<file path="src/rtl/counter_pkg.sv">
// rtl/counter_pkg.sv - shared types and constants for the counter run arbiter
package counter_pkg;

  typedef enum logic [1:0] {
    IDLE = 2'd0,
    RUN  = 2'd1,
    DONE = 2'd2
  } state_t;

  localparam logic DIR_UP   = 1'b0;
  localparam logic DIR_DOWN = 1'b1;

endpackage

</file>
<file path="src/rtl/rr_arbiter.sv">
// rtl/rr_arbiter.sv - combinational round-robin one-hot grant
// Searches upward from the slot after i_last, wrapping modulo N.
module rr_arbiter #(
  parameter int N  = 4,
  parameter int IW = $clog2(N)
) (
  input  logic [N-1:0]  i_req,
  input  logic [IW-1:0] i_last,
  output logic [N-1:0]  o_gnt
);

  logic          w_found;
  logic [IW-1:0] w_idx;

  always_comb begin
    o_gnt   = '0;
    w_found = 1'b0;
    w_idx   = '0;
    for (int k = 1; k <= N; k++) begin
      w_idx = IW'((int'(i_last) + k) % N);
      if (!w_found && i_req[w_idx]) begin
        o_gnt[w_idx] = 1'b1;
        w_found      = 1'b1;
      end
    end
  end

endmodule

</file>
<file path="src/rtl/counter_run_arbiter.sv">
// rtl/counter_run_arbiter.sv - time-shares one up/down counter among NREQ requesters
// Each accepted command steps the counter once per unheld cycle, then pulses done.
module counter_run_arbiter
  import counter_pkg::*;
#(
  parameter int NREQ  = 4,
  parameter int CNT_W = 3,
  parameter int LEN_W = 4,
  localparam int IW   = $clog2(NREQ)
) (
  input  logic                  clk,
  input  logic                  reset,
  input  logic [NREQ-1:0]       req_valid,
  input  logic [NREQ-1:0]       req_dir,
  input  logic [NREQ*LEN_W-1:0] req_len,
  output logic [NREQ-1:0]       req_ready,
  input  logic                  run_hold,
  output logic [CNT_W-1:0]      cnt_value,
  output logic                  busy,
  output logic [IW-1:0]         grant_id,
  output logic                  done_valid,
  output logic [IW-1:0]         done_id
);

  state_t           r_state, w_next;
  logic [CNT_W-1:0] r_cnt;
  logic             r_dir;
  logic [LEN_W-1:0] r_rem;
  logic [IW-1:0]    r_grant;
  logic [IW-1:0]    r_last;

  logic [NREQ-1:0]  w_gnt;
  logic             w_accept;
  logic             w_step;
  logic [IW-1:0]    w_sel;
  logic             w_sel_dir;
  logic [LEN_W-1:0] w_sel_len;

  rr_arbiter #(.N(NREQ), .IW(IW)) u_arb (
    .i_req  (req_valid),
    .i_last (r_last),
    .o_gnt  (w_gnt)
  );

  assign req_ready = (r_state == IDLE) ? w_gnt : '0;
  assign w_accept  = |(req_valid & req_ready);
  assign w_step    = (r_state == RUN) && !run_hold;

  always_comb begin
    w_sel     = '0;
    w_sel_dir = DIR_UP;
    w_sel_len = '0;
    for (int i = 0; i < NREQ; i++) begin
      if (req_ready[i]) begin
        w_sel     = IW'(i);
        w_sel_dir = req_dir[i];
        w_sel_len = req_len[i*LEN_W +: LEN_W];
      end
    end
  end

  always_ff @(posedge clk) begin
    if (reset) r_state <= IDLE;
    else       r_state <= w_next;
  end

  always_comb begin
    w_next = r_state;
    case (r_state)
      IDLE:    if (w_accept) w_next = (w_sel_len != '0) ? RUN : DONE;
      RUN:     if (w_step && r_rem == LEN_W'(1)) w_next = DONE;
      DONE:    w_next = IDLE;
      default: w_next = IDLE;
    endcase
  end

  // The counter value deliberately survives between runs; only reset clears it.
  always_ff @(posedge clk) begin
    if (reset) begin
      r_cnt   <= '0;
      r_dir   <= DIR_UP;
      r_rem   <= '0;
      r_grant <= '0;
      r_last  <= IW'(NREQ - 1);
    end else begin
      if (w_accept) begin
        r_grant <= w_sel;
        r_dir   <= w_sel_dir;
        r_rem   <= w_sel_len;
        r_last  <= w_sel;
      end
      if (w_step) begin
        r_cnt <= (r_dir == DIR_DOWN) ? r_cnt - 1'b1 : r_cnt + 1'b1;
        r_rem <= r_rem - 1'b1;
      end
    end
  end

  assign cnt_value  = r_cnt;
  assign busy       = (r_state != IDLE);
  assign grant_id   = r_grant;
  assign done_valid = (r_state == DONE);
  assign done_id    = r_grant;

endmodule

</file>
<file path="config.mk">
export PLATFORM = ihp-sg13g2
export DESIGN_NAME = counter_run_arbiter
export DESIGN_NICKNAME = d
export VERILOG_FILES = /design/src/rtl/counter_pkg.sv /design/src/rtl/rr_arbiter.sv /design/src/rtl/counter_run_arbiter.sv
export SDC_FILE = /design/constraint.sdc
export NUM_CORES = 1
export LEC_CHECK = 0
export ABC_AREA = 1
export BUFFER_PORTS_ARGS = -buffer_cell sg13g2_buf_2
export CORE_MARGIN = 35
export CORE_UTILIZATION = 50
export DETAILED_ROUTE_END_ITERATION = 6
export PLACE_DENSITY = 0.76
export SKIP_CTS_REPAIR_TIMING = 1
export SLEW_MARGIN = 20
export SYNTH_ARGS = -nofsm -noshare
export SYNTH_HDL_FRONTEND = slang
export SYNTH_SLANG_ARGS = --single-unit
</file>
<file path="constraint.sdc">
create_clock -name clk -period 2 [get_ports clk]
set_clock_uncertainty 0.05 [all_clocks]
set_input_delay 0 -clock clk [delete_from_list [all_inputs] [get_ports clk]]
set_output_delay 0 -clock clk [all_outputs]
set_load 0.005 [all_outputs]
</file>
==> reports/metrics.cfg, run 1 <==
[floorplanning]
core_region_area_um2 = 4350
dieArea_um2 = 19000
die_h_um = 138
ios = 40
placementRows = 17
fp.dieW_um = 138
taps = 0
initial_core_util_pct = 52.7

[yosys]
synth_cell_types = 20
yosys_warnings = 1
avgSynthCellArea_um2 = 11.1
synth_cells = 206
synth_area_um2 = 2290
ys_seq_area_share_pct = 29.9
postSynthRegisterBits = 14

[detailed_routing]
dr.pass1.iters = 4
ant_nets = 0
drc = 0
vias = 1382
wl_per_cell_um = 20.4
wl_mm = 5.36
drtIter0Drc = 50
detail_route.vias_per_cell = 5.27

[cells_and_area]
diodes = 0
area_growth_pct = 20.0
drive_above_1_share_pct = 24.0
nets = 291

[timing]
finalHoldViolCount = 0
worst_slack_ps = 257
worst_pin_slew_ps = 336
fin_crit_ps = 1740
drv_fanout = 0
setup_tns_ps = 0
rsz0062_at_grt = false
slew-limit-headroom_pct = 86.6
setup_viol_count_final = 0
fmax_mhz = 574
slew_viol_final = 0
finalCritPeriodShare_pct = 87.1

[worst_setup_path]
reg2regPathDepth = 13
reg2reg_slack_ps = 260
crit_fanout = 8
crit_arrival_ps = 1770
worstReg2RegStart = r_last[0]
setup.worst_path.class = reg -> reg
crit_required_ps = 2020
startpoint_type = flip-flop
worstReg2RegEnd = r_state[0]
cp-end-kind = flip-flop

[global_routing]
antenna_found_initial = 0
metal2_usage_pct = 7.70
grt_pass1_vias = 1457
grt_pass1_wl_mm = 8.51
use_metal4_pct = 0
grt_overflow = 0
track_usage_pct = 3.86
grt_busiest_layer = Metal3
grt_max_degree = 9
grt_use_metal3_pct = 7.70

[clocking]
cts_tree = built
root_buffer = buf_2
clock_latency_ps = 180
clkSinkCount = 14
clockBufferDepth = 2
numCtsBuffers = 3
cts.htree.levels = 1
path_clk_slew_ps = 80

[pwr]
power.internal_uw = 875
power_switching_share_pct = 44.4
p_comb_share_pct = 59.1
p_leak_nw = 110
cellPowerDensity_nw_per_um2 = 572
p_switching_uw = 699
vdd_drop_max_v = 0.00959
p_seq_share_pct = 35.5
clockPowerShare_pct = 5.4

[hold_path]
hold_start = req_dir[3]
min_path_cells = 4
hp-class = in -> reg
min_to = r_dir

[placement]
port_buffers = 39
routabilityCongestion = 0.559
dp_slack_ps = 285
dp_hpwl_mm = 4.63

[outcome]
status = complete, no violations

[flow_run]
drv_cap = 0

-- placed cells by master (no fill, tap or decap), drive strengths merged --
master	instances
nor2	23
tiehi	14
inv	22
dlygate4sd3	1
dfrbpq	14
o21ai	6
a22oi	2
nand4	1
nand3	30
nand2	65
nor3	7
and2	4
a21oi	18
buf	49
xnor2	1
nor2b	5
-- area by class of cell --
class	instances	area [um2]
fill	259	1600
multi-input combinational	162	1390
sequential	14	686
timing repair buffer	47	421
inverter	22	123
tie	14	102
clock buffer	3	27.2
-- critical path, stage by stage (launching register included) --
cell and delay [ps]:
dfrbpq_1 240, buf_1 180, xnor2_1 160, nand2_1 90, nand2_2 70, nor2_2 60
nand3_1 50, nand3_1 210, nand3_1 80, nand2_1 60, nor2_1 130, nand2_1 110
nor3_1 110, nor2b_1 50
-- flip-flops by register name, indices dropped and copies added (netlist names) --
| register | cells |
|---|---|
| r_dir | 1 |
| cnt_value | 3 |
| r_rem | 4 |
| r_state | 2 |
| r_last | 2 |
| done_id | 2 |
-- how the worst max path moves through the flow --
stage | slack, ps | end | start | cells past startpoint
floorplan | 610 | r_rem[1] | r_last[0] | 12
global placement | 280 | r_state[0] | r_last[0] | 14
detailed placement | 290 | r_state[0] | r_last[0] | 13
CTS | 270 | r_state[0] | r_last[0] | 14
global route | 70 | r_state[0] | r_last[0] | 15
finish | 260 | r_state[0] | r_last[0] | 13
-- cell families after synthesis --
group | share of synthesized area [%]
buf+inv | 9.02
flops | 29.9
simple gates | 49.7
compound gates | 10.4
other cells | 0.316
xor+xnor | 0.633
-- power groups by stage --
stage | clock, mW | combinational [mW] | sequential [mW]
detailed placement | 0 | 0.930 | 0.566
finish | 0.0856 | 0.930 | 0.559
global route | 0.0981 | 1.06 | 0.566
global placement | 0 | 0.925 | 0.566
floorplan | 0 | 0.707 | 0.551
CTS | 0.0869 | 0.933 | 0.558
-- cells in the mapped netlist (all sizes together) --
master  number  area (um2)
dfrbpq      14         686
tiehi        1        7.26
buf          7        83.5
nor2        23         178
a22oi        2        21.7
nand2       65         526
nor3         7        70.8
nand3       30         272
nor2b        5        45.4
and2         4        36.3
o21ai        6        54.4
nand4        1        10.9
inv         22         123
xnor2        1        14.5
a21oi       18         163
-- per-layer routing --
layer	part of all wire, %	up-vias	wire length (um)
Metal1	-	771	-
Metal2	46	595	2470
Metal3	53	16	2850
Metal4	0.58	0	31
Metal5	0	-	0
-- metrics by stage --
stage	power (mW)	instances	instance area, um2	hold WS (ps)	util (%)
final	1.57	262	2750	81.3	63.3
after CTS	1.58	261	2740	-93.6	62.9
after global placement	1.49	258	2710	105	62.3
after floorplan	1.26	219	2390	85.2	-
after detailed placement	1.50	258	2710	107	62.3
after global routing	1.73	262	2750	95.1	63.3
Note: power is estimated with default switching activity, not from simulation.
==> inputs of run 2 (changes only) <==
--- a/config.mk
+++ b/config.mk
@@ -8,9 +8,9 @@
 export ABC_AREA = 1
 export BUFFER_PORTS_ARGS = -buffer_cell sg13g2_buf_2
 export CORE_MARGIN = 35
-export CORE_UTILIZATION = 50
+export CORE_UTILIZATION = 54
 export DETAILED_ROUTE_END_ITERATION = 6
-export PLACE_DENSITY = 0.76
+export PLACE_DENSITY = 0.81
 export SKIP_CTS_REPAIR_TIMING = 1
 export SLEW_MARGIN = 20
 export SYNTH_ARGS = -nofsm -noshare
==> run 2 against run 1 <==
Register-to-register slack barely moved. Critical path depth unchanged. Combinational power is 2% higher. Global-route usage grew 0.31 points. Sequential power about the same.
==> reports/metrics.cfg, run 2 (synthesized netlist as in run 1, its figures left out) <==
[timing]
fmax_mhz = 576  ; was 574 MHz
finalHoldViolCount = 0  ; unchanged
slew-limit-headroom_pct = 85.7  ; was 86.6%
setup_viol_count_final = 0  ; unchanged
setup_tns_ps = 0  ; unchanged
slew_viol_final = 0  ; unchanged
worst_pin_slew_ps = 358  ; was 336 ps
drv_fanout = 0  ; unchanged
hold_ws_ps = 76.3  ; was 81.3 ps
finalCritPeriodShare_pct = 86.8  ; was 87.1%
fin_crit_ps = 1740  ; about the same
rsz0062_at_grt = false  ; unchanged

[clocking]
cts_tree = built  ; unchanged
numCtsBuffers = 3  ; unchanged
clock_latency_ps = 180  ; about the same
clockBufferDepth = 2  ; unchanged
path_clk_slew_ps = 80  ; about the same
cts.htree.levels = 1  ; unchanged
clkSinkCount = 14  ; unchanged
root_buffer = buf_2  ; unchanged

[floorplanning]
placementRows = 16  ; was 17
fp.dieW_um = 135  ; was 138 um
die_h_um = 135  ; was 138 um
dieArea_um2 = 18300  ; was 19000 um2
ios = 40  ; unchanged
taps = 0  ; unchanged
core_region_area_um2 = 3920  ; was 4350 um2
initial_core_util_pct = 58.5  ; was 52.7%

[detailed_routing]
wl_mm = 5.55  ; was 5.36 mm
drc = 0  ; unchanged
wl_metal2_mm = 2.56  ; was 2.47 mm
detail_route.vias_per_cell = 5.22  ; was 5.27
drtIter0Drc = 71  ; was 50
ant_nets = 0  ; unchanged
dr.pass1.iters = 4  ; unchanged
wl_metal4_um = 44  ; was 31 um
wl_per_cell_um = 21.1  ; was 20.4 um
wl_metal3_mm = 2.94  ; was 2.85 mm
vias = 1373  ; was 1382

[worst_setup_path]
cp-end-kind = flip-flop  ; unchanged
setup.worst_path.class = reg -> reg  ; unchanged
startpoint_type = flip-flop  ; unchanged
crit_fanout = 8  ; unchanged
crit_required_ps = 2030  ; was 2020 ps
crit_arrival_ps = 1760  ; was 1770 ps

[cells_and_area]
layout_common_cells = nand2_1 (50), buf_2 (43), nand3_1 (30)  ; was nand2_1 (50), buf_2 (42), nand3_1 (30)
largest_register_ffs = 4  ; unchanged
layout_commonest_cell = nand2_1  ; unchanged
num-fill-cells = 225  ; was 259
drive_above_1_share_pct = 24.3  ; was 24.0%
diodes = 0  ; unchanged
nets = 292  ; was 291
area_growth_pct = 20.4  ; was 20.0%
regMostFlops = r_rem  ; unchanged

[global_routing]
grt_max_degree = 9  ; unchanged
grt_overflow = 0  ; unchanged
track_usage_pct = 4.17  ; was 3.86%
grt_pass1_vias = 1398  ; was 1457
antenna_found_initial = 0  ; unchanged
grt_pass1_wl_mm = 8.59  ; was 8.51 mm

[flow_run]
drv_cap = 0  ; unchanged

[outcome]
status = complete, no violations  ; unchanged

[placement]
routabilityCongestion = 0.561  ; was 0.559
port_buffers = 39  ; unchanged
dp_hpwl_mm = 4.79  ; was 4.63 mm

[hold_path]
hp-class = in -> reg  ; unchanged

[pwr]
p_leak_nw = 80.4  ; was 110 nW
vdd_drop_max_v = 0.00321  ; was 0.00959 V
cellPowerDensity_nw_per_um2 = 576  ; was 572 nW/um2

[run 2: report_power, final]
group,internal (mW),switching (mW)
combinational,0.345,0.602
clock,0.0302,0.0535
sequential,0.505,0.0551
[run 2: worst paths after layout]
path	from	depth (start not counted)	to	slack, ps
setup reg to reg	r_last[0]	13	r_state[0]	260
hold / removal	req_dir[3]	4	r_dir	80
setup / recovery	r_last[0]	13	r_state[0]	260
hold reg to reg	cnt_value[1]	1	cnt_value[1]	280
[run 2: area by class of cell]
type                    count  area [um2]  area share [%]
multi-input cells         162        1390            50.5
repair buffers             48         430            15.6
inverters                  22         123            4.47
flip-flops and latches     14         686            24.8
clock buffers               3        27.2           0.986
tie cells                  14         102            3.68
[run 2: per-stage QoR]
step | setup slack, ps | power, mW | util [%] | cells | area [um2]
6_report | 263 | 1.59 | 70.5 | 263 | 2760
5_1_grt | 38.7 | 1.73 | 70.5 | 263 | 2760
4_1_cts | 255 | 1.60 | 70.0 | 262 | 2750
3_5_place_dp | 277 | 1.51 | 69.4 | 259 | 2720
3_3_place_gp | 314 | 1.50 | 69.4 | 259 | 2720
2_1_floorplan | 605 | 1.26 | - | 219 | 2390
[run 2: worst max-delay path, stage by stage, from the launching register on]
cell and delay, ps:
dfrbpq_1 230, buf_1 180, xnor2_1 160, nand2_1 90, nand2_2 70, nor2_2 60
nand3_1 50, nand3_1 210, nand3_1 80, nand2_1 60, nor2_1 130, nand2_1 110
nor3_1 100, nor2b_1 50
[run 2: routing by layer]
metal	global-route usage (%)	part of all wire, %
Metal2	8.57	46
Metal3	8.11	53
Metal4	0	0.79
Metal5	0	0
